`src/rtl/seven_seg_scanner_if.sv`:
```
// Display-side bundle for seven_seg_scanner.
//   master : the register block driving what to show (value, dp_in, load,
//            lz_en, brightness) and observing the pins.
//   slave  : the scanner itself, producing the active-low pin levels
//            (out, dp, an) and the frame_start pulse.
interface seven_seg_scanner_if #(
  parameter int DIGITS   = 4,
  parameter int BRIGHT_W = 4
);
  logic [4*DIGITS-1:0] value;        // nibble i -> digit i, digit 0 rightmost
  logic [DIGITS-1:0]   dp_in;        // decimal point request, 1 = lit
  logic                load;         // capture value/dp_in
  logic                lz_en;        // leading-zero blanking enable
  logic [BRIGHT_W-1:0] brightness;   // duty level, all ones = always on
  logic [6:0]          out;          // segments {g,f,e,d,c,b,a}, active low
  logic                dp;           // decimal point, active low
  logic [DIGITS-1:0]   an;           // digit enables, active low
  logic                frame_start;  // one-cycle pulse per frame

  modport master (
    output value, dp_in, load, lz_en, brightness,
    input  out, dp, an, frame_start
  );

  modport slave (
    input  value, dp_in, load, lz_en, brightness,
    output out, dp, an, frame_start
  );
endinterface

```
`src/rtl/seven_seg_scanner.sv`:
```
// Multiplexed common-anode seven-segment driver.
// Each digit owns a slot of DIV clocks: the first GAP clocks are dead time
// with every anode off, the rest show the digit gated by a PWM duty cycle.
// Displayed data only changes at the frame boundary, so a frame never mixes
// old and new digits.
// Ports:
//   clk   - system clock, rising edge
//   rst_n - asynchronous active-low reset
//   bus   - seven_seg_scanner_if.slave (value/dp_in/load/lz_en/brightness in,
//           out/dp/an/frame_start out, all outputs registered)
module seven_seg_scanner #(
  parameter int DIGITS   = 4,
  parameter int DIV      = 100000,
  parameter int GAP      = 64,
  parameter int BRIGHT_W = 4
) (
  input  logic               clk,
  input  logic               rst_n,
  seven_seg_scanner_if.slave bus
);

  localparam int P_W   = $clog2(DIV);
  localparam int IDX_W = (DIGITS > 1) ? $clog2(DIGITS) : 1;

  logic [P_W-1:0]      p;
  logic [IDX_W-1:0]    idx;
  logic [4*DIGITS-1:0] active_val;
  logic [DIGITS-1:0]   active_dp;
  logic [4*DIGITS-1:0] pend_val;
  logic [DIGITS-1:0]   pend_dp;
  logic                pend_v;

  logic                wrap;
  logic                frame_end;
  logic                in_gap;
  logic                pwm_on;
  logic                lit;
  logic [BRIGHT_W-1:0] q;
  logic [3:0]          cur_nib;
  logic                cur_dp;
  logic                cur_blank;
  logic [DIGITS-1:0]   blank;
  logic [6:0]          out_next;
  logic                dp_next;
  logic [DIGITS-1:0]   an_next;

  function automatic logic [6:0] hex_font(input logic [3:0] n);
    case (n)
      4'h0: hex_font = 7'b1000000;
      4'h1: hex_font = 7'b1111001;
      4'h2: hex_font = 7'b0100100;
      4'h3: hex_font = 7'b0110000;
      4'h4: hex_font = 7'b0011001;
      4'h5: hex_font = 7'b0010010;
      4'h6: hex_font = 7'b0000010;
      4'h7: hex_font = 7'b1111000;
      4'h8: hex_font = 7'b0000000;
      4'h9: hex_font = 7'b0010000;
      4'hA: hex_font = 7'b0001000;
      4'hB: hex_font = 7'b0000011;
      4'hC: hex_font = 7'b1000110;
      4'hD: hex_font = 7'b0100001;
      4'hE: hex_font = 7'b0000110;
      default: hex_font = 7'b0001110;
    endcase
  endfunction

  assign wrap      = (p == P_W'(DIV - 1));
  assign frame_end = wrap && (idx == IDX_W'(DIGITS - 1));
  assign in_gap    = (p < P_W'(GAP));

  // PWM phase restarts at the first SHOW cycle of every slot.
  assign q      = BRIGHT_W'(32'(p) - 32'(GAP));
  assign pwm_on = (bus.brightness == '1) || (q < bus.brightness);

  // Shift-and-truncate selects keep the digit mux legal for any DIGITS,
  // including 1 where idx is a dummy bit.
  assign cur_nib   = 4'(active_val >> (4 * idx));
  assign cur_dp    = 1'(active_dp >> idx);
  assign cur_blank = 1'(blank >> idx);

  // A digit is blank when it and everything to its left is zero with no dp.
  always_comb begin
    // NOTE: every always_comb output gets a default first so no path leaves
    // it unassigned and a latch is never inferred.
    logic tail_zero;
    blank     = '0;
    tail_zero = 1'b1;
    for (int i = DIGITS - 1; i >= 1; i--) begin
      // NOTE: blocking '=' here because tail_zero must carry the value just
      // computed into the next iteration of the same evaluation.
      tail_zero = tail_zero && (4'(active_val >> (4 * i)) == 4'h0)
                  && !active_dp[i];
      blank[i]  = tail_zero;
    end
  end

  assign lit      = !in_gap && pwm_on && !(bus.lz_en && cur_blank);
  assign an_next  = lit ? ~(DIGITS'(1) << idx) : '1;
  assign out_next = in_gap ? 7'h7F : hex_font(cur_nib);
  assign dp_next  = in_gap ? 1'b1 : ~cur_dp;

  always_ff @(posedge clk or negedge rst_n) begin
    // NOTE: the display and pending registers are reset too, not just the
    // counters: frame 0 must show zeros and a reset must drop any queued load.
    if (!rst_n) begin
      p               <= '0;
      idx             <= '0;
      active_val      <= '0;
      active_dp       <= '0;
      pend_val        <= '0;
      pend_dp         <= '0;
      pend_v          <= 1'b0;
      bus.out         <= 7'h7F;
      bus.dp          <= 1'b1;
      bus.an          <= '1;
      bus.frame_start <= 1'b0;
    end else begin
      // NOTE: non-blocking '<=' for all state so every register samples the
      // pre-edge values regardless of statement order.
      bus.out         <= out_next;
      bus.dp          <= dp_next;
      bus.an          <= an_next;
      bus.frame_start <= (p == '0) && (idx == '0);

      if (wrap) begin
        p   <= '0;
        idx <= (idx == IDX_W'(DIGITS - 1)) ? '0 : idx + IDX_W'(1);
      end else begin
        p <= p + P_W'(1);
      end

      // A load coinciding with the frame end bypasses pending so it still
      // makes the very next frame.
      if (frame_end) begin
        if (bus.load) begin
          active_val <= bus.value;
          active_dp  <= bus.dp_in;
        end else if (pend_v) begin
          active_val <= pend_val;
          active_dp  <= pend_dp;
        end
        pend_v <= 1'b0;
      end else if (bus.load) begin
        pend_val <= bus.value;
        pend_dp  <= bus.dp_in;
        pend_v   <= 1'b1;
      end
    end
  end

endmodule

```
`src/flat_wrapper.sv`:
```
// flat-port wrapper written by rule: the top's interface ports become plain ports
module seven_seg_scanner_flat 
#(
  parameter int DIGITS   = 4,
  parameter int DIV      = 100000,
  parameter int GAP      = 64,
  parameter int BRIGHT_W = 4
)
  (clk, rst_n, bus_value, bus_dp_in, bus_load, bus_lz_en, bus_brightness, bus_out, bus_dp, bus_an, bus_frame_start);
  seven_seg_scanner_if #(.DIGITS(DIGITS), .BRIGHT_W(BRIGHT_W)) bus_i ();
  input  logic clk;
  input  logic rst_n;
  input wire logic [$bits(bus_i.value)-1:0] bus_value;
  input wire logic [$bits(bus_i.dp_in)-1:0] bus_dp_in;
  input wire logic [$bits(bus_i.load)-1:0] bus_load;
  input wire logic [$bits(bus_i.lz_en)-1:0] bus_lz_en;
  input wire logic [$bits(bus_i.brightness)-1:0] bus_brightness;
  output wire logic [$bits(bus_i.out)-1:0] bus_out;
  output wire logic [$bits(bus_i.dp)-1:0] bus_dp;
  output wire logic [$bits(bus_i.an)-1:0] bus_an;
  output wire logic [$bits(bus_i.frame_start)-1:0] bus_frame_start;
  assign bus_i.value = bus_value;
  assign bus_i.dp_in = bus_dp_in;
  assign bus_i.load = bus_load;
  assign bus_i.lz_en = bus_lz_en;
  assign bus_i.brightness = bus_brightness;
  assign bus_out = bus_i.out;
  assign bus_dp = bus_i.dp;
  assign bus_an = bus_i.an;
  assign bus_frame_start = bus_i.frame_start;
  seven_seg_scanner #(.DIGITS(DIGITS), .DIV(DIV), .GAP(GAP), .BRIGHT_W(BRIGHT_W)) u_core (.clk(clk), .rst_n(rst_n), .bus(bus_i));
endmodule
```
`config.mk`:
```
export PLATFORM = ihp-sg13g2
export DESIGN_NAME = seven_seg_scanner_flat
export DESIGN_NICKNAME = d
export VERILOG_FILES = /design/src/rtl/seven_seg_scanner_if.sv /design/src/rtl/seven_seg_scanner.sv /design/src/flat_wrapper.sv
export SDC_FILE = /design/constraint.sdc
export NUM_CORES = 1
export LEC_CHECK = 0
export ABC_AREA = 0
export CORE_ASPECT_RATIO = 0.8
export CORE_MARGIN = 30
export CORE_UTILIZATION = 30
export DETAILED_ROUTE_END_ITERATION = 8
export DONT_BUFFER_PORTS = 1
export SETUP_SLACK_MARGIN = 0.5
export SLEW_MARGIN = 20
export SYNTH_ARGS = -nofsm -noshare
export SYNTH_HDL_FRONTEND = slang
export SYNTH_SLANG_ARGS = --single-unit
export TNS_END_PERCENT = 50
```
`constraint.sdc`:
```
create_clock -name clk -period 3.95 [get_ports clk]
set_input_delay 0 -clock clk [delete_from_list [all_inputs] [get_ports clk]]
set_output_delay 0 -clock clk [all_outputs]
set_load 0.03 [all_outputs]
```
`ihp-sg13g2_excerpts/config.mk`:
```
# Some lines of ihp-sg13g2/config.mk
# The design's config.mk overrides what is set with ?=.
export DONT_USE_CELLS += \
sg13g2_lgcp_1 \
sg13g2_sighold \
sg13g2_slgcp_1 \
sg13g2_dfrbp_2
export IO_PLACER_V ?= Metal2
export IO_PLACER_H ?= Metal3
export CORE_MARGIN ?= 17.5
export PLACE_DENSITY ?= 0.65
export MIN_ROUTING_LAYER    ?= Metal2
export MAX_ROUTING_LAYER    ?= Metal5
```
`ihp-sg13g2_excerpts/tech.lef`:
```
# Some lines of ihp-sg13g2/lef/sg13g2_tech.lef
LAYER Metal2
  TYPE ROUTING ;
  DIRECTION VERTICAL ;
  PITCH 0.48 ;
  WIDTH 0.20 ;
END Metal2
LAYER Metal3
  TYPE ROUTING ;
  DIRECTION HORIZONTAL ;
  PITCH 0.42 ;
  WIDTH 0.20 ;
END Metal3
LAYER Metal4
  TYPE ROUTING ;
  DIRECTION VERTICAL ;
  PITCH 0.48 ;
  WIDTH 0.20 ;
END Metal4
LAYER Metal5
  TYPE ROUTING ;
  DIRECTION HORIZONTAL ;
  PITCH 0.42 ;
  WIDTH 0.20 ;
END Metal5
# Some lines of ihp-sg13g2/lef/sg13g2_stdcell.lef
SITE CoreSite
  CLASS CORE ;
  SIZE 0.48 BY 3.78 ;
END CoreSite
```
`ihp-sg13g2_excerpts/setRC.tcl`:
```
# Some lines of ihp-sg13g2/setRC.tcl
# Resistance in kohm and capacitance in pF, per um of wire. Final timing uses extracted values instead.
set_layer_rc -layer Metal2 -resistance 2.53519E-03 -capacitance 1.69121E-04
set_layer_rc -layer Metal3 -resistance 1.54329E-03 -capacitance 1.82832E-04
set_layer_rc -layer Metal4 -resistance 6.31424E-04 -capacitance 1.66454E-04
set_layer_rc -layer Metal5 -resistance 6.84051E-04 -capacitance 8.57431E-05
set_wire_rc -signal -resistance 2.07259E-03 -capacitance 1.73072E-04
set_wire_rc -clock -resistance 2.48603E-03 -capacitance 1.44812E-04
```
`ihp-sg13g2_excerpts/cells.lib`:
```
/* Parts of the Liberty data used for synthesis and timing (excerpt, values as in the source). It
   holds, for a selection of cell families, the type with the most instances after synthesis (run
   1). Some cells of the worst setup path after layout (run 1) are included. Some of that path's
   arcs have their delay table, with only the index points near the path's slews and loads. Where
   several tables fit an arc's edges, the slowest sets its delay; tables that set no delay on this
   path are left out. Other cells, attributes and tables are omitted. */
/* ihp-sg13g2/lib/sg13g2_stdcell_typ_1p20V_25C.lib */
library (sg13g2_stdcell_typ_1p20V_25C) {
  delay_model : table_lookup;
  capacitive_load_unit (1,pf);
  leakage_power_unit : "1pW";
  time_unit : "1ns";
  voltage_unit : "1V";
  nom_temperature : 25;
  nom_voltage : 1.2;
  operating_conditions (sg13g2_stdcell_typ_1p20V_25C) {
    process : 1;
    temperature : 25;
    voltage : 1.2;
  }
  lu_table_template (TIMING_DELAY_7x7ds1) {
    variable_1 : input_net_transition;
    variable_2 : total_output_net_capacitance;
  }
  cell (sg13g2_buf_1) {
    area : 7.2576;
    pin (X) {
      direction : "output";
      function : "A";
      max_capacitance : 0.3;
      timing () {
        related_pin : "A";
        timing_sense : positive_unate;
        timing_type : combinational;
        cell_rise (TIMING_DELAY_7x7ds1) {
          index_1 ("0.174, 0.3294, 0.6408");
          index_2 ("0.0234, 0.039, 0.0648");
          values ( \
            "0.170779, 0.214343, 0.286279", \
            "0.202704, 0.246186, 0.317797", \
            "0.249008, 0.292117, 0.363637" \
          );
        }
      }
    }
    pin (A) {
      direction : "input";
      capacitance : 0.00226339;
      rise_capacitance : 0.00229273;
      fall_capacitance : 0.00223405;
    }
  }
  cell (sg13g2_dfrbpq_1) {
    area : 48.9888;
    cell_leakage_power : 510.516;
    pin (Q) {
      direction : "output";
      function : "IQ";
      max_capacitance : 0.3;
      timing () {
        related_pin : "CLK";
        timing_sense : non_unate;
        timing_type : rising_edge;
        cell_fall (TIMING_DELAY_7x7ds1) {
          index_1 ("0.0186, 0.0966");
          index_2 ("0.001, 0.0234");
          values ( \
            "0.154285, 0.209118", \
            "0.191894, 0.246853" \
          );
        }
      }
    }
    pin (CLK) {
      direction : "input";
      capacitance : 0.00276968;
      rise_capacitance : 0.00296935;
      fall_capacitance : 0.00253673;
    }
    pin (D) {
      direction : "input";
      capacitance : 0.00141962;
      rise_capacitance : 0.00140953;
      fall_capacitance : 0.00142972;
    }
    pin (RESET_B) {
      direction : "input";
      capacitance : 0.00508666;
      rise_capacitance : 0.00509659;
      fall_capacitance : 0.00507838;
    }
    ff (IQ,IQN) {
      clear : "RESET_B'";
      clocked_on : "CLK";
      next_state : "D";
    }
  }
  cell (sg13g2_inv_1) {
    area : 5.4432;
    cell_leakage_power : 63.0032;
    pin (Y) {
      direction : "output";
      function : "!(A)";
      max_capacitance : 0.3;
    }
    pin (A) {
      direction : "input";
      capacitance : 0.00286745;
      rise_capacitance : 0.0029192;
      fall_capacitance : 0.00281571;
    }
  }
  cell (sg13g2_mux2_1) {
    area : 18.144;
    cell_leakage_power : 246.339;
    pin (X) {
      direction : "output";
      function : "(!S*A0)+(S*A1)";
      max_capacitance : 0.3;
      timing () {
        related_pin : "S";
        timing_sense : negative_unate;
        timing_type : combinational;
        when : "(A0 * !A1)";
        cell_fall (TIMING_DELAY_7x7ds1) {
          index_1 ("0.174, 0.3294, 0.6408");
          index_2 ("0.001, 0.0234");
          values ( \
            "0.193266, 0.259153", \
            "0.223782, 0.289763", \
            "0.268417, 0.334422" \
          );
        }
      }
    }
    pin (A0) {
      direction : "input";
      capacitance : 0.00278055;
      rise_capacitance : 0.00282301;
      fall_capacitance : 0.00273808;
    }
    pin (A1) {
      direction : "input";
      capacitance : 0.00288461;
      rise_capacitance : 0.0029269;
      fall_capacitance : 0.00284232;
    }
    pin (S) {
      direction : "input";
      capacitance : 0.00505031;
      rise_capacitance : 0.00509659;
      fall_capacitance : 0.00500403;
    }
  }
  cell (sg13g2_nand2_1) {
    area : 7.2576;
    pin (Y) {
      direction : "output";
      function : "!(A*B)";
      max_capacitance : 0.3;
      timing () {
        related_pin : "B";
        timing_sense : negative_unate;
        timing_type : combinational;
        cell_fall (TIMING_DELAY_7x7ds1) {
          index_1 ("0.0966, 0.174, 0.3294");
          index_2 ("0.001, 0.0234, 0.039");
          values ( \
            "0.0596944, 0.16506, 0.229528", \
            "0.0739712, 0.196359, 0.264002", \
            "0.0923331, 0.247586, 0.323694" \
          );
        }
      }
    }
    pin (A) {
      direction : "input";
      capacitance : 0.00288593;
      rise_capacitance : 0.00292764;
      fall_capacitance : 0.00284422;
    }
    pin (B) {
      direction : "input";
      capacitance : 0.00297812;
      rise_capacitance : 0.00309603;
      fall_capacitance : 0.0028602;
    }
  }
  cell (sg13g2_nor4_2) {
    area : 21.7728;
    pin (Y) {
      direction : "output";
      function : "!(A+B+C+D)";
      max_capacitance : 0.6;
      timing () {
        related_pin : "B";
        timing_sense : negative_unate;
        timing_type : combinational;
        cell_rise (TIMING_DELAY_7x7ds1) {
          index_1 ("0.0186, 0.0966");
          index_2 ("0.001, 0.0468, 0.078");
          values ( \
            "0.106402, 0.381209, 0.565723", \
            "0.131772, 0.407908, 0.592791" \
          );
        }
      }
    }
    pin (A) {
      direction : "input";
      capacitance : 0.00575888;
      rise_capacitance : 0.00569235;
      fall_capacitance : 0.0058254;
    }
    pin (B) {
      direction : "input";
      capacitance : 0.00571716;
      rise_capacitance : 0.00569981;
      fall_capacitance : 0.0057345;
    }
    pin (C) {
      direction : "input";
      capacitance : 0.00567206;
      rise_capacitance : 0.00570015;
      fall_capacitance : 0.00564397;
    }
    pin (D) {
      direction : "input";
      capacitance : 0.00553397;
      rise_capacitance : 0.00571868;
      fall_capacitance : 0.00534926;
    }
  }
  cell (sg13g2_or4_1) {
    area : 14.5152;
    pin (X) {
      direction : "output";
      function : "(A+B+C+D)";
      max_capacitance : 0.3;
      timing () {
        related_pin : "A";
        timing_sense : positive_unate;
        timing_type : combinational;
        cell_fall (TIMING_DELAY_7x7ds1) {
          index_1 ("0.0186, 0.0966");
          index_2 ("0.001, 0.0234, 0.039");
          values ( \
            "0.186325, 0.273292, 0.314355", \
            "0.21251, 0.299456, 0.341238" \
          );
        }
      }
    }
    pin (A) {
      direction : "input";
      capacitance : 0.00258785;
      rise_capacitance : 0.00260102;
      fall_capacitance : 0.00257468;
    }
    pin (B) {
      direction : "input";
      capacitance : 0.00249715;
      rise_capacitance : 0.00253225;
      fall_capacitance : 0.00246206;
    }
    pin (C) {
      direction : "input";
      capacitance : 0.00246439;
      rise_capacitance : 0.00251537;
      fall_capacitance : 0.00241342;
    }
    pin (D) {
      direction : "input";
      capacitance : 0.00238229;
      rise_capacitance : 0.00248657;
      fall_capacitance : 0.00227801;
    }
  }
}
```
---- Word level (Yosys, flattened, before mapping) ----
Memory sizes are Yosys's and may differ from the RTL's.
Index checks and enable logic that the tools add are counted.
storage, ports and cells
  register bits after elaboration ......... 73
  memories ................................ 1
  logic and storage cells ................. 63
  input bits .............................. 28
  ROM bits ................................ 112
  output and inout port bits .............. 13
operators by class
  bitwise operators ....................... 3
  reductions and logical operators ........ 25
  magnitude comparators ................... 2
  shift operators ......................... 4
  muxes and demuxes ....................... 11
  eq/ne operators ......................... 3
  $add $sub $neg .......................... 3
memory list
  memory           depth  width  read ports  clocked after memory_dff  write ports  RTL line                 text
  (no name shown)  16     7      1           0                         0            seven_seg_scanner.sv:48  case (n)
operators by type and width
  kind                                                  number
  two-way mux 16 bit                                    2
  adder 17 x 1 -> 17 bit (second input constant)        1
  == test 17 bit (second input constant)                1
  zero test 17 bit                                      1
  < comparator 17 x 7 -> 1 bit (second input constant)  1
  two-way mux 17 bit                                    1
  right shift 16 x 4 -> 4 bit                           1
  zero test 4 bit                                       3
  two-way mux 4 bit                                     3
  logical AND 1 bit                                     10
  right shift 4 x 2 -> 1 bit                            2
  two-way mux 7 bit                                     1
  zero test 1 bit                                       5
  == test 4 bit (second input constant)                 1
  < comparator 4 bit                                    1
  inverter 4 bit                                        1
  AND reduction 2 bit                                   2
  nonzero test 2 bit                                    2
  << shifter 1 x 2 -> 4 bit (first input constant)      1
  subtractor 4 x 1 -> 4 bit (second input constant)     1
  two-way mux 1 bit                                     3
  adder 2 x 1 -> 2 bit (second input constant)          1
  == test 2 bit (second input constant)                 1
  zero test 2 bit                                       1
  other kinds (3)                                       4

---- Logic depth before layout (Yosys ltp) ----
Gate-level depths: netlist (run 1).
  word-level depth ........................ 11
  mapped depth ............................ 7
  depth with buffers taken out ............ 5

---- Worst setup path after synthesis (run 1) ----
Ideal clock, no wire load.
  path kind ............................... reg2reg
  from .................................... register u_core.p[6]
  to ...................................... register u_core.active_dp[0]
  cell stages (with the launch flop) ...... 8
  path buffers ............................ 2
  arrival ................................. 1.254 ns
  setup slack ............................. 2.574 ns
  data required time ...................... 3.828 ns
  setup time .............................. 0.122 ns
  period minus slack after synthesis ...... 1.376 ns
  path through ............................ dfrbpq_1 -> or4_1 -> nor4_2 -> and2_1 -> buf_8 -> and4_2 -> buf_8 -> mux2_1
between the ends
  longest elaborated chain between the ends .. 3
ends and longest elaborated chain
  what                                  RTL line                  text
  start, declared                       seven_seg_scanner.sv:25   logic [P_W-1:0] p;
  start signal, assigned                seven_seg_scanner.sv:130  p <= p + P_W'(1);
  == test 17 bit                        seven_seg_scanner.sv:68   assign wrap = (p == P_W'(DIV - 1));
  logical AND 1 bit                     seven_seg_scanner.sv:69   assign frame_end = wrap && (idx == IDX_W'(DIGITS - 1));
  AND reduction 2 bit (no source line)  n/a
  end signal, assigned                  seven_seg_scanner.sv:138  active_dp <= bus.dp_in;
  end signal, assigned                  seven_seg_scanner.sv:141  active_dp <= pend_dp;
  end, declared                         seven_seg_scanner.sv:28   logic [DIGITS-1:0] active_dp;
Every way passes these cells.
A chain may end at the register's enable or synchronous reset.

---- Final worst setup path (run 1) ----
  from .................................... register u_core.p[6]
  to ...................................... register u_core.pend_val[6]
between the ends
  longest elaborated chain between the ends .. 4
ends and longest elaborated chain
  what                                  RTL line                  text
  == test 17 bit                        seven_seg_scanner.sv:68
  logical AND 1 bit                     seven_seg_scanner.sv:69
  inverter 1 bit (no source line)       n/a
  AND reduction 2 bit (no source line)  n/a
  end signal, assigned                  seven_seg_scanner.sv:145  pend_val <= bus.value;
  end, declared                         seven_seg_scanner.sv:29   logic [4*DIGITS-1:0] pend_val;
Every way passes these cells.

---- Use of the excerpt's cells after synthesis (run 1) ----
cells by type
  cell type         number  area (um^2)
  dfrbpq_1          73      3,576.2
  mux2_1            61      1,106.8
  inv_1             25      136.1
  nand2_1           13      94.3
  buf_1             4       29.0
  nor4_2            2       43.5
  or4_1             2       29.0
  other types (25)  111     1,393.4
  all cells         291     6,408.4

---- Slew, load and delay along the final worst setup path (run 1) ----
With extracted wires. A load is pins plus wire; the timer also models wire resistance, so a delay can differ from the table's value at that load.
start of the path
  path kind ............................... reg2reg
  launch clock arrival .................... 0.2925 ns
arcs
  cell type  timing arc  edge in and out  wire delay to the input (ns)  input transition (ns)  load capacitance (pF)  arc delay (ns)
  dfrbpq_1   CLK -> Q    rise -> fall     0.0000                        0.0277                 0.0176                 0.1994
  or4_1      A -> X      fall -> fall     0.0001                        0.0619                 0.0123                 0.2447
  nor4_2     B -> Y      fall -> rise     0.0001                        0.0709                 0.0115                 0.1865
  nand2_1    B -> Y      rise -> fall     0.0001                        0.1604                 0.0137                 0.1389
  o21ai_1    A2 -> Y     fall -> rise     0.0001                        0.1024                 0.0490                 0.4309
  buf_1      A -> X      rise -> rise     0.0002                        0.4999                 0.0489                 0.2985
  buf_1      A -> X      rise -> rise     0.0003                        0.2054                 0.0530                 0.2588
  mux2_1     S -> X      rise -> fall     0.0015                        0.2205                 0.0036                 0.2100
at the end point
  arrival ................................. 2.2626 ns
  data required time ...................... 4.1206 ns
  setup slack ............................. 1.8580 ns

==> impl_metrics.prom, run 1 <==
# TYPE chip_impl_metric gauge
chip_impl_metric{name="nets",unit=""} 377
chip_impl_metric{name="pwr_density_cell",unit="nW/um^2"} 256
chip_impl_info{name="grt.busiest_layer",value="Metal2"} 1
chip_impl_metric{name="clkSlewWorstSetupHoldPaths",unit="ns"} 0.03
chip_impl_info{name="clock-root-buffer",value="sg13g2_buf_8"} 1
chip_impl_metric{name="final-seq-area",unit="um^2"} 3580
chip_impl_info{name="layout.cells.most_common",value="sg13g2_dfrbpq_1"} 1
chip_impl_metric{name="synth.avg_cell_area",unit="um^2"} 22.0
chip_impl_metric{name="area_of_the_multi_input_gates",unit="um^2"} 2530
chip_impl_metric{name="cts_buffers",unit=""} 17
chip_impl_info{name="grt_setup_unrepaired",value="false"} 1
chip_impl_metric{name="io_pins",unit=""} 41
chip_impl_metric{name="worst_slew_margin_rel",unit=""} 0.801
chip_impl_metric{name="route.metal3.wl",unit="mm"} 5.39
chip_impl_metric{name="worstPathMaxFanout",unit=""} 8
chip_impl_metric{name="drv_fanout",unit=""} 1
chip_impl_info{name="failed_checks",value="max-fanout violations"} 1
chip_impl_metric{name="synth.cell_area",unit="um^2"} 6410
chip_impl_metric{name="timing.fmax",unit="MHz"} 478
chip_impl_metric{name="setup_ws",unit="ns"} 1.86
chip_impl_metric{name="grt_residual_overflow",unit=""} 0
chip_impl_metric{name="area_delta_synth_final",unit="%"} 18.9
chip_impl_metric{name="route.layer.metal2.wl",unit="mm"} 5.57
chip_impl_metric{name="worstPathArrival",unit="ns"} 2.26
chip_impl_metric{name="nFillCells",unit=""} 1266
chip_impl_metric{name="power.static_leakage",unit="nW"} 888
chip_impl_metric{name="wl_metal4",unit="um"} 61
chip_impl_metric{name="worst-slew-pin-transition",unit="ns"} 0.500
chip_impl_metric{name="post_layout_minimum_cycle_time",unit="ns"} 2.09
chip_impl_metric{name="detail_route.vias_per_cell",unit=""} 6.56
chip_impl_metric{name="grt_pass1_vias",unit=""} 2449
chip_impl_metric{name="maxCapViolCount",unit=""} 0
chip_impl_metric{name="drive_above_1_share",unit=""} 0.0593
chip_impl_info{name="min-delay-path-class",value="input pin to register"} 1
chip_impl_metric{name="hold_viol",unit=""} 0
chip_impl_metric{name="cts.htree.levels",unit=""} 4
chip_impl_info{name="final_cell_mix",value="sg13g2_dfrbpq_1 (73), sg13g2_mux2_1 (61), sg13g2_inv_1 (32), sg13g2_buf_1 (25), sg13g2_dlygate4sd3_1 (25)"} 1
chip_impl_metric{name="drtIter0Drc",unit=""} 136
chip_impl_metric{name="routed_wire_length_per_instance",unit="um"} 31.1
chip_impl_metric{name="wirelength",unit="mm"} 11.0
chip_impl_metric{name="first_pass_grt_wire_length",unit="mm"} 16.6
chip_impl_metric{name="worst_ir_drop_vdd",unit="V"} 0.00263
chip_impl_metric{name="placed_cells_incl_taps",unit=""} 291
chip_impl_metric{name="die_x",unit="um"} 223
chip_impl_metric{name="numPortBuffers",unit=""} 0
chip_impl_metric{name="ffs_latches_synth",unit=""} 73
chip_impl_metric{name="grt_start_max_net_pins",unit=""} 74
chip_impl_metric{name="netlist_instances",unit=""} 291
chip_impl_metric{name="syn-num-nets",unit=""} 319
chip_impl_metric{name="num_vias",unit=""} 2324
chip_impl_info{name="cts_tree",value="done"} 1
chip_impl_metric{name="hpwl",unit="mm"} 7.72
chip_impl_metric{name="synth-warning-count",unit=""} 1
chip_impl_metric{name="fp.dieArea",unit="um^2"} 42600
chip_impl_metric{name="fraction_of_metal4_tracks_used_by_global_routing",unit=""} 0
chip_impl_metric{name="total_power",unit="mW"} 1.95
chip_impl_metric{name="floorplan.initialDensity",unit=""} 0.306
chip_impl_metric{name="finish.cell_count_without_fillers",unit=""} 354
chip_impl_metric{name="antenna_found_initial",unit=""} 0
chip_impl_metric{name="antenna-diode-count",unit=""} 0
chip_impl_metric{name="pre_cts_slack",unit="ns"} 1.83
chip_impl_info{name="status",value="finished with violations"} 1
chip_impl_metric{name="post_cts.resized_instances",unit=""} 0
chip_impl_metric{name="grt.metal2_usage",unit=""} 0.0787
chip_impl_metric{name="drt_drc_violations_left",unit=""} 0
chip_impl_metric{name="synth-seq-area-share",unit=""} 0.558
chip_impl_metric{name="bufs_on_longest_clock_path",unit=""} 2
chip_impl_metric{name="gp_congestion",unit=""} 0.491
chip_impl_metric{name="count_of_unique_library_cells_instantiated_by_yosys",unit=""} 32
chip_impl_metric{name="tritoncts_num_sinks",unit=""} 73
chip_impl_metric{name="timing_max_transition_violations_final",unit=""} 0
chip_impl_metric{name="floorplan.tapcells",unit=""} 0
chip_impl_metric{name="final.setup.tns",unit="ns"} 0
chip_impl_info{name="critical_path_class",value="register to register"} 1
chip_impl_metric{name="floorplan_row_count",unit=""} 34
chip_impl_metric{name="timing.critical_path.required",unit="ns"} 4.12
chip_impl_info{name="cp_endpoint_kind",value="register"} 1
chip_impl_metric{name="fp.coreArea",unit="um^2"} 20900
chip_impl_metric{name="period_share",unit=""} 0.530
chip_impl_metric{name="antenna_violating_nets_post_route",unit=""} 0
chip_impl_info{name="setup.worst_path.start_class",value="register"} 1
chip_impl_metric{name="worstSkewPairLatency",unit="ns"} 0.30
chip_impl_metric{name="drt-pass1-iter-count",unit=""} 4
chip_impl_metric{name="grt_use_metal3",unit=""} 0.0620
chip_impl_info{name="yosys_most_used_dff",value="sg13g2_dfrbpq_1"} 1
chip_impl_metric{name="die_h",unit="um"} 191
chip_impl_metric{name="track_usage",unit=""} 0.0347
chip_impl_metric{name="clock_skew",unit="ns"} 0.0100
chip_impl_metric{name="setup_viol",unit=""} 0
[registers in the layout, indices dropped and copies added (netlist names)]
name	count
u_core.p	17
u_core.active_val	16
u_core.pend_val	16
u_core.bus.out	7
u_core.active_dp	4
u_core.bus.an	4
u_core.pend_dp	4
u_core.idx	2
u_core.bus.dp	1
u_core.bus.frame_start	1
u_core.pend_v	1
[through the flow]
step                hold WS (ns)  utilization  cell area [um^2]
floorplan                 0.0970            -              6410
finish                    0.0245        0.364              7620
CTS                       0.0169        0.360              7520
global placement           0.133        0.302              6320
global route              0.0147        0.364              7620
detailed placement         0.134        0.302              6320
[timing repair]
item / CTS / global route
hold endpoints to repair: 118 / 0
hold buffers: 25 / 0
setup buffers: 0 / 0
[path summary, 6_finish.rpt]
kind / startpoint / to / slack (ns) / cells past startpoint
min in group asynchronous: rst_n / u_core.pend_dp[3] / 0.43 / 2
min reg2reg: u_core.p[13] / u_core.p[13] / 0.29 / 1
max in group asynchronous: rst_n / u_core.active_val[14] / 2.92 / 4
max reg2reg: u_core.p[6] / u_core.pend_val[6] / 1.86 / 7
max: u_core.p[6] / u_core.pend_val[6] / 1.86 / 7
min: bus_brightness[3] / u_core.bus.an[3] / 0.02 / 3
[logic make-up (layout without fill, tap and decap cells)]
group	Yosys count	in the layout	share of synthesized area
simple gates	79	79	0.119
flops	73	73	0.558
mux	66	66	0.202
buf+inv	36	99	0.0470
compound gates	19	19	0.0325
xor+xnor	18	18	0.0408
[Yosys cell counts, types with 6 or more instances]
| cell | instances | area [um^2] |
|---|---|---|
| sg13g2_nand4_1 | 6 | 65.3 |
| sg13g2_inv_1 | 25 | 136 |
| sg13g2_nor4_1 | 9 | 98.0 |
| sg13g2_nand2_1 | 13 | 94.3 |
| sg13g2_mux2_1 | 61 | 1110 |
| sg13g2_dfrbpq_1 | 73 | 3580 |
| sg13g2_nor2_1 | 15 | 109 |
| sg13g2_xnor2_1 | 15 | 218 |
| sg13g2_nand3_1 | 8 | 72.6 |
[routing by layer]
metal	vias up	share of wire
Metal5	-	0
Metal4	0	0.0055
Metal3	13	0.49
Metal2	1099	0.51
Metal1	1212	-
[worst max-delay path, cell delays in order, from the launching register on]
cell and delay [ns]:
sg13g2_dfrbpq_1 0.20, sg13g2_or4_1 0.24, sg13g2_nor4_2 0.19, sg13g2_nand2_1 0.14
sg13g2_o21ai_1 0.43, sg13g2_buf_1 0.30, sg13g2_buf_1 0.26, sg13g2_mux2_1 0.21
[area by class of cell]
cell class              count  share of cell area
repair buffers             50              0.0774
multi-input cells         182               0.332
inverters                  25              0.0179
clock inverters             7             0.00500
clock buffers              17              0.0983
flip-flops and latches     73               0.469
[report_power, final]
group / internal [mW] / switching (mW) / total [mW]
sequential: 1.01 / 0.00615 / 1.02
clock: 0.610 / 0.251 / 0.862
combinational: 0.0400 / 0.0267 / 0.0667
(Power assumes the default switching activity.)
==> inputs of run 2 (changes only) <==
==> constraint.sdc (replaced) <==
create_clock -name clk -period 1.85 [get_ports clk]
set_input_delay 0 -clock clk [delete_from_list [all_inputs] [get_ports clk]]
set_output_delay 0 -clock clk [all_outputs]
set_load 0.03 [all_outputs]
==> impl_metrics.prom, run 2 (synthesized netlist as in run 1, its figures left out) <==
# TYPE chip_impl_metric gauge
chip_impl_metric{name="detailed_place.area",unit="um^2"} 6340
chip_impl_metric{name="floorplan.tapcells",unit=""} 0
chip_impl_info{name="setup.worst_path.start_class",value="register"} 1
chip_impl_metric{name="setup_viol",unit=""} 0
chip_impl_info{name="regMostFlops",value="u_core.p"} 1
chip_impl_metric{name="clkSlewWorstSetupHoldPaths",unit="ns"} 0.03
chip_impl_metric{name="post_layout_minimum_cycle_time",unit="ns"} 1.50
chip_impl_metric{name="hpwl",unit="mm"} 7.75
chip_impl_metric{name="fp.coreArea",unit="um^2"} 20900
chip_impl_info{name="crit_slowest_cell",value="sg13g2_or4_1"} 1
chip_impl_metric{name="worst_ir_drop_vdd",unit="V"} 0.00409
chip_impl_metric{name="antenna-diode-count",unit=""} 0
chip_impl_metric{name="wl_metal4",unit="um"} 121
chip_impl_metric{name="drive_above_1_share",unit=""} 0.121
chip_impl_metric{name="worst_hold_slack",unit="ns"} 0.0630
chip_impl_metric{name="stdcell_area",unit="um^2"} 8010
chip_impl_metric{name="drv_fanout",unit=""} 2
chip_impl_metric{name="gp_congestion",unit=""} 0.492
chip_impl_info{name="failed_checks",value="max-fanout violations"} 1
chip_impl_metric{name="fp.dieArea",unit="um^2"} 42600
chip_impl_info{name="topRoutingLayerUsed",value="Metal4"} 1
chip_impl_info{name="grt_setup_unrepaired",value="true"} 1
chip_impl_info{name="cts_tree",value="done"} 1
chip_impl_metric{name="bufs_on_longest_clock_path",unit=""} 2
chip_impl_metric{name="drtIter0Drc",unit=""} 180
chip_impl_metric{name="grt_residual_overflow",unit=""} 0
chip_impl_metric{name="worstSkewPairLatency",unit="ns"} 0.29
chip_impl_metric{name="nets",unit=""} 402
chip_impl_metric{name="route.layer.metal2.wl",unit="mm"} 6.19
chip_impl_metric{name="worst_slew_margin_rel",unit=""} 0.905
chip_impl_metric{name="drt_drc_violations_left",unit=""} 0
chip_impl_metric{name="floorplan.initialDensity",unit=""} 0.306
chip_impl_metric{name="timing.critical_path.required",unit="ns"} 2.03
chip_impl_metric{name="drt-pass1-iter-count",unit=""} 4
chip_impl_metric{name="antenna_found_initial",unit=""} 0
chip_impl_metric{name="worstPathArrival",unit="ns"} 1.68
chip_impl_metric{name="hold_viol",unit=""} 0
chip_impl_metric{name="maxCapViolCount",unit=""} 0
chip_impl_info{name="layout.cells.most_common",value="sg13g2_dfrbpq_1"} 1
chip_impl_metric{name="track_usage",unit=""} 0.0363
chip_impl_metric{name="clock_skew",unit="ns"} 0.0105
chip_impl_info{name="min-delay-path-class",value="input pin to register"} 1
chip_impl_metric{name="worst-slew-pin-transition",unit="ns"} 0.238
chip_impl_metric{name="routed_wire_length_per_instance",unit="um"} 30.5
chip_impl_metric{name="timing.fmax",unit="MHz"} 664
chip_impl_metric{name="floorplan_row_count",unit=""} 34
chip_impl_metric{name="timing_max_transition_violations_final",unit=""} 0
chip_impl_metric{name="largest_reg_flops",unit=""} 17
chip_impl_metric{name="cts_buffers",unit=""} 17
chip_impl_metric{name="period_share",unit=""} 0.813
chip_impl_metric{name="tritoncts_num_sinks",unit=""} 73
chip_impl_metric{name="cts.htree.levels",unit=""} 4
chip_impl_info{name="final_cell_mix",value="sg13g2_dfrbpq_1 (65), sg13g2_mux2_1 (61), sg13g2_buf_1 (36), sg13g2_inv_1 (32), sg13g2_dlygate4sd3_1 (25)"} 1
chip_impl_metric{name="worstPathMaxFanout",unit=""} 3
chip_impl_metric{name="num_vias",unit=""} 2391
chip_impl_metric{name="route.metal3.wl",unit="mm"} 5.26
chip_impl_metric{name="grt_pass1_vias",unit=""} 2494
chip_impl_metric{name="antenna_violating_nets_post_route",unit=""} 0
chip_impl_metric{name="die_x",unit="um"} 223
chip_impl_metric{name="pwr_density_cell",unit="nW/um^2"} 520
chip_impl_metric{name="grt_start_max_net_pins",unit=""} 74
chip_impl_metric{name="nFillCells",unit=""} 1250
chip_impl_metric{name="detail_route.vias_per_cell",unit=""} 6.31
chip_impl_metric{name="cp_slowest_stage_delay",unit="ns"} 0.22
chip_impl_info{name="cell_repeated_most_along_the_worst_path",value="sg13g2_buf_1"} 1
chip_impl_info{name="worst_path_dominant_cell_family",value="buffers and inverters"} 1
chip_impl_info{name="critical_path_class",value="register to register"} 1
chip_impl_metric{name="area_delta_synth_final",unit="%"} 25.0
chip_impl_metric{name="first_pass_grt_wire_length",unit="mm"} 17.5
chip_impl_info{name="status",value="finished with violations"} 1
chip_impl_metric{name="wirelength",unit="mm"} 11.6
chip_impl_metric{name="io_pins",unit=""} 41
chip_impl_info{name="cp_cell_sequence",value="or4_1, nor4_2, buf_1, buf_2, buf_1, buf_1, buf_1, buf_1, buf_1, buf_1, buf_1, nor3_1, a21o_1"} 1
chip_impl_metric{name="numPortBuffers",unit=""} 0
chip_impl_info{name="cp_endpoint_kind",value="register"} 1
chip_impl_metric{name="worst-path-buf-inv",unit=""} 9
chip_impl_metric{name="power.static_leakage",unit="nW"} 872
chip_impl_metric{name="final.setup.tns",unit="ns"} 0
chip_impl_info{name="reg.largest.list",value="u_core.p (17), u_core.active_val (16), u_core.pend_val (16)"} 1
chip_impl_info{name="clock-root-buffer",value="sg13g2_buf_8"} 1
chip_impl_metric{name="die_h",unit="um"} 191
[run 2: where the power goes]
group          internal (mW)  total [mW]  switching [mW]
registers               2.16        2.18          0.0131
clock network           1.30        1.83           0.530
logic                 0.0942       0.151          0.0566
total                   3.56        4.16           0.600
[run 2: layout make-up]
type	instances	area, um^2	area share
sequential	73	3590	0.448
multi-input combinational	182	2540	0.317
timing repair buffer	75	956	0.119
clock buffer	17	749	0.0935
inverter	25	136	0.0170
clock inverter	7	38.1	0.00476
[run 2: what timing repair did]
action	CTS	global route
pin swaps	7	3
setup buffers	19	13
setup endpoints to repair	44	50
cloned	0	0
hold buffers	23	3
endpoints found under the hold margin	118	75
resized for setup	15	18
[run 2: path summary, 6_finish.rpt]
| kind | to | slack (ns) | cells past startpoint | startpoint |
|---|---|---|---|---|
| max reg2reg | u_core.p[5] | 0.35 | 13 | u_core.p[6] |
| min | u_core.bus.an[3] | 0.06 | 3 | bus_brightness[3] |
| max in group asynchronous | u_core.active_val[13] | 1.38 | 2 | rst_n |
| min reg2reg | u_core.p[12] | 0.29 | 1 | u_core.p[12] |
| max | u_core.p[5] | 0.35 | 13 | u_core.p[6] |
| min in group asynchronous | u_core.pend_val[2] | 0.41 | 2 | rst_n |
[run 2: routing by layer]
layer / up-vias / GRT usage
Metal4: 0 / 0
Metal1: 1256 / -
Metal5: - / 0
Metal3: 27 / 0.0607
Metal2: 1108 / 0.0876
[run 2: through the flow]
stage	instances	power (mW)	worst slack, ns	utilization
global route	379	4.27	0.258	0.383
global placement	293	2.27	0.267	0.303
detailed placement	293	2.27	0.254	0.303
floorplan	291	2.26	0.525	-
CTS	359	4.15	0.426	0.368
finish	379	4.16	0.345	0.383
[run 2: tightest hold or removal path: cells and delay by family]
family             cells  cell delay (ns)
AOI/OAI and AO/OA      1             0.12
and+or+nand+nor        2             0.20
==> inputs of run 3 (changes only) <==
==> constraint.sdc (replaced) <==
create_clock -name clk -period 1.3 [get_ports clk]
set_input_delay 0 -clock clk [delete_from_list [all_inputs] [get_ports clk]]
set_output_delay 0 -clock clk [all_outputs]
set_load 0.03 [all_outputs]
==> impl_metrics.prom, run 3 (synthesized netlist as in run 1, its figures left out) <==
# TYPE chip_impl_metric gauge
chip_impl_metric{name="power.static_leakage",unit="nW"} 862
chip_impl_metric{name="fp.dieArea",unit="um^2"} 42600
chip_impl_metric{name="stdcell_area",unit="um^2"} 8140
chip_impl_metric{name="pwr_density_cell",unit="nW/um^2"} 726
chip_impl_metric{name="worst_r2r_path_depth",unit=""} 12
chip_impl_info{name="cp_cell_sequence",value="or4_1, nor4_2, buf_1, buf_1, buf_1, buf_1, buf_1, buf_1, buf_1, buf_2, nor3_2, a21o_1"} 1
chip_impl_metric{name="floorplan_row_count",unit=""} 34
chip_impl_info{name="clock-root-buffer",value="sg13g2_buf_8"} 1
chip_impl_info{name="cell_repeated_most_along_the_worst_path",value="sg13g2_buf_1"} 1
chip_impl_info{name="status",value="finished with violations"} 1
chip_impl_metric{name="nFillCells",unit=""} 1260
chip_impl_metric{name="drt-pass1-iter-count",unit=""} 4
chip_impl_metric{name="io_pins",unit=""} 41
chip_impl_metric{name="setup_ws",unit="ns"} -0.0362
chip_impl_metric{name="period_share",unit=""} 1.03
chip_impl_metric{name="num_vias",unit=""} 2374
chip_impl_metric{name="wirelength",unit="mm"} 11.3
chip_impl_metric{name="worst_hold_slack",unit="ns"} -0.182
chip_impl_metric{name="die_h",unit="um"} 191
chip_impl_metric{name="drive_above_1_share",unit=""} 0.161
chip_impl_info{name="rr_endpoint",value="u_core.p[5]"} 1
chip_impl_metric{name="routed_wire_length_per_instance",unit="um"} 30.0
chip_impl_metric{name="clkSlewWorstSetupHoldPaths",unit="ns"} 0.03
chip_impl_metric{name="tritoncts_num_sinks",unit=""} 73
chip_impl_metric{name="worstSkewPairLatency",unit="ns"} 0.29
chip_impl_metric{name="antenna_violating_nets_post_route",unit=""} 0
chip_impl_info{name="critical_path_class",value="register to register"} 1
chip_impl_metric{name="worst_slew_margin_rel",unit=""} 0.780
chip_impl_info{name="setup.worst_path.start_class",value="register"} 1
chip_impl_info{name="worst_r2r_startpoint",value="u_core.p[6]"} 1
chip_impl_metric{name="bufs_on_longest_clock_path",unit=""} 2
chip_impl_metric{name="fp.coreArea",unit="um^2"} 20900
chip_impl_metric{name="post_layout_minimum_cycle_time",unit="ns"} 1.34
chip_impl_metric{name="final-seq-area",unit="um^2"} 3590
chip_impl_info{name="grt_setup_unrepaired",value="true"} 1
chip_impl_metric{name="setup_viol",unit=""} 1
chip_impl_metric{name="numPortBuffers",unit=""} 0
chip_impl_metric{name="worst-path-buf-inv",unit=""} 8
chip_impl_metric{name="largest_reg_flops",unit=""} 17
chip_impl_metric{name="area_delta_synth_final",unit="%"} 27.1
chip_impl_info{name="regMostFlops",value="u_core.p"} 1
chip_impl_info{name="cts_tree",value="done"} 1
chip_impl_metric{name="drtIter0Drc",unit=""} 114
chip_impl_metric{name="worst_ir_drop_vdd",unit="V"} 0.00614
chip_impl_metric{name="grt_pass1_vias",unit=""} 2516
chip_impl_metric{name="floorplan.initialDensity",unit=""} 0.306
chip_impl_metric{name="detailed_place.area",unit="um^2"} 6600
chip_impl_metric{name="antenna-diode-count",unit=""} 0
chip_impl_metric{name="final.setup.tns",unit="ns"} -0.0362
chip_impl_metric{name="fraction_of_metal4_tracks_used_by_global_routing",unit=""} 0
chip_impl_metric{name="timing.critical_path.required",unit="ns"} 1.48
chip_impl_metric{name="timing.fmax",unit="MHz"} 748
chip_impl_metric{name="antenna_found_initial",unit=""} 0
chip_impl_metric{name="cts_buffers",unit=""} 17
chip_impl_info{name="min-delay-path-class",value="input pin to async pin"} 1
chip_impl_metric{name="grt_use_metal3",unit=""} 0.0605
chip_impl_metric{name="hold_viol",unit=""} 73
chip_impl_metric{name="drv_fanout",unit=""} 2
chip_impl_metric{name="nets",unit=""} 401
chip_impl_metric{name="clock_skew",unit="ns"} 0.00477
chip_impl_metric{name="first_pass_grt_wire_length",unit="mm"} 17.5
chip_impl_metric{name="worstPathArrival",unit="ns"} 1.52
chip_impl_info{name="reg.largest.list",value="u_core.p (17), u_core.active_val (16), u_core.pend_val (16)"} 1
chip_impl_metric{name="worstPathMaxFanout",unit=""} 3
chip_impl_metric{name="die_x",unit="um"} 223
chip_impl_metric{name="cts.htree.levels",unit=""} 4
chip_impl_info{name="final_cell_mix",value="sg13g2_dfrbpq_1 (67), sg13g2_mux2_1 (61), sg13g2_inv_1 (31), sg13g2_buf_1 (28), sg13g2_dlygate4sd3_1 (24)"} 1
chip_impl_metric{name="drt_drc_violations_left",unit=""} 0
chip_impl_info{name="layout.cells.most_common",value="sg13g2_dfrbpq_1"} 1
chip_impl_metric{name="detail_route.vias_per_cell",unit=""} 6.28
chip_impl_metric{name="cp_slowest_stage_delay",unit="ns"} 0.22
chip_impl_metric{name="area_of_the_multi_input_gates",unit="um^2"} 2590
chip_impl_info{name="crit_slowest_cell",value="sg13g2_or4_1"} 1
chip_impl_metric{name="maxCapViolCount",unit=""} 0
chip_impl_metric{name="grt.metal2_usage",unit=""} 0.0873
chip_impl_metric{name="hpwl",unit="mm"} 7.91
chip_impl_info{name="worst_path_dominant_cell_family",value="buffers and inverters"} 1
chip_impl_metric{name="setup_slack_of_the_most_critical_reg_to_reg_path",unit="ns"} -0.04
chip_impl_metric{name="grt_start_max_net_pins",unit=""} 74
chip_impl_info{name="failed_checks",value="negative hold slack, max-fanout violations, negative setup slack"} 1
chip_impl_info{name="grt.busiest_layer",value="Metal2"} 1
chip_impl_info{name="cp_endpoint_kind",value="register"} 1
chip_impl_metric{name="grt_residual_overflow",unit=""} 0
chip_impl_metric{name="gp_congestion",unit=""} 0.500
chip_impl_metric{name="worst-slew-pin-transition",unit="ns"} 0.552
chip_impl_metric{name="timing_max_transition_violations_final",unit=""} 0
chip_impl_metric{name="floorplan.tapcells",unit=""} 0
chip_impl_metric{name="track_usage",unit=""} 0.0362
==> run 3: cell type report <==
type | count | share of cell area
inverters | 25 | 0.0169
clock buffers | 17 | 0.0920
repair buffers | 74 | 0.128
multi-input cells | 182 | 0.318
flip-flops and latches | 73 | 0.440
clock inverters | 7 | 0.00468
==> run 3: repair_timing <==
item,CTS,global route
gates resized for setup,29,14
setup endpoints to repair,69,69
hold buffers,22,2
pin swaps,27,18
hold endpoints to repair,118,92
setup buffers,12,1
==> run 3: power by group <==
part | internal [mW] | switching [mW]
Sequential | 3.08 | 0.0189
Clock | 1.85 | 0.762
Combinational | 0.139 | 0.0554
Total | 5.07 | 0.836
==> run 3: worst max-delay path by stage <==
stage / startpoint / to / slack (ns) / cells past startpoint
2_1_floorplan: u_core.p[6] / u_core.active_dp[0] / 0.009 / 7
3_3_place_gp: u_core.p[8] / u_core.pend_val[13] / -0.05 / 7
3_5_place_dp: u_core.p[8] / u_core.pend_val[11] / -0.08 / 7
4_1_cts: u_core.p[12] / u_core.pend_val[11] / -0.03 / 8
5_1_grt: u_core.p[8] / u_core.p[5] / -0.11 / 12
6_report: u_core.p[6] / u_core.p[5] / -0.04 / 12
==> run 3: worst register-to-register path: cells and delay by family, from the launching register on <==
family,cells,stage delay [ns]
buffers and inverters,8,0.58
AND/OR/NAND/NOR,3,0.38
AO/OA/AOI/OAI,1,0.10
flip-flops,1,0.18
==> run 3: stage by stage <==
step	cells	setup WS, ns	util	total power [mW]
floorplan	291	0.00941	-	3.22
global placement	317	-0.0547	0.315	3.23
detailed placement	317	-0.0774	0.315	3.24
CTS	375	-0.0298	0.383	5.92
global route	378	-0.112	0.389	6.05
finish	378	-0.0362	0.389	5.91
==> run 3: per-layer routing <==
| metal | share of wire | wire length [um] |
|---|---|---|
| Metal2 | 0.53 | 5960 |
| Metal3 | 0.46 | 5240 |
| Metal4 | 0.012 | 132 |
| Metal5 | 0 | 0 |
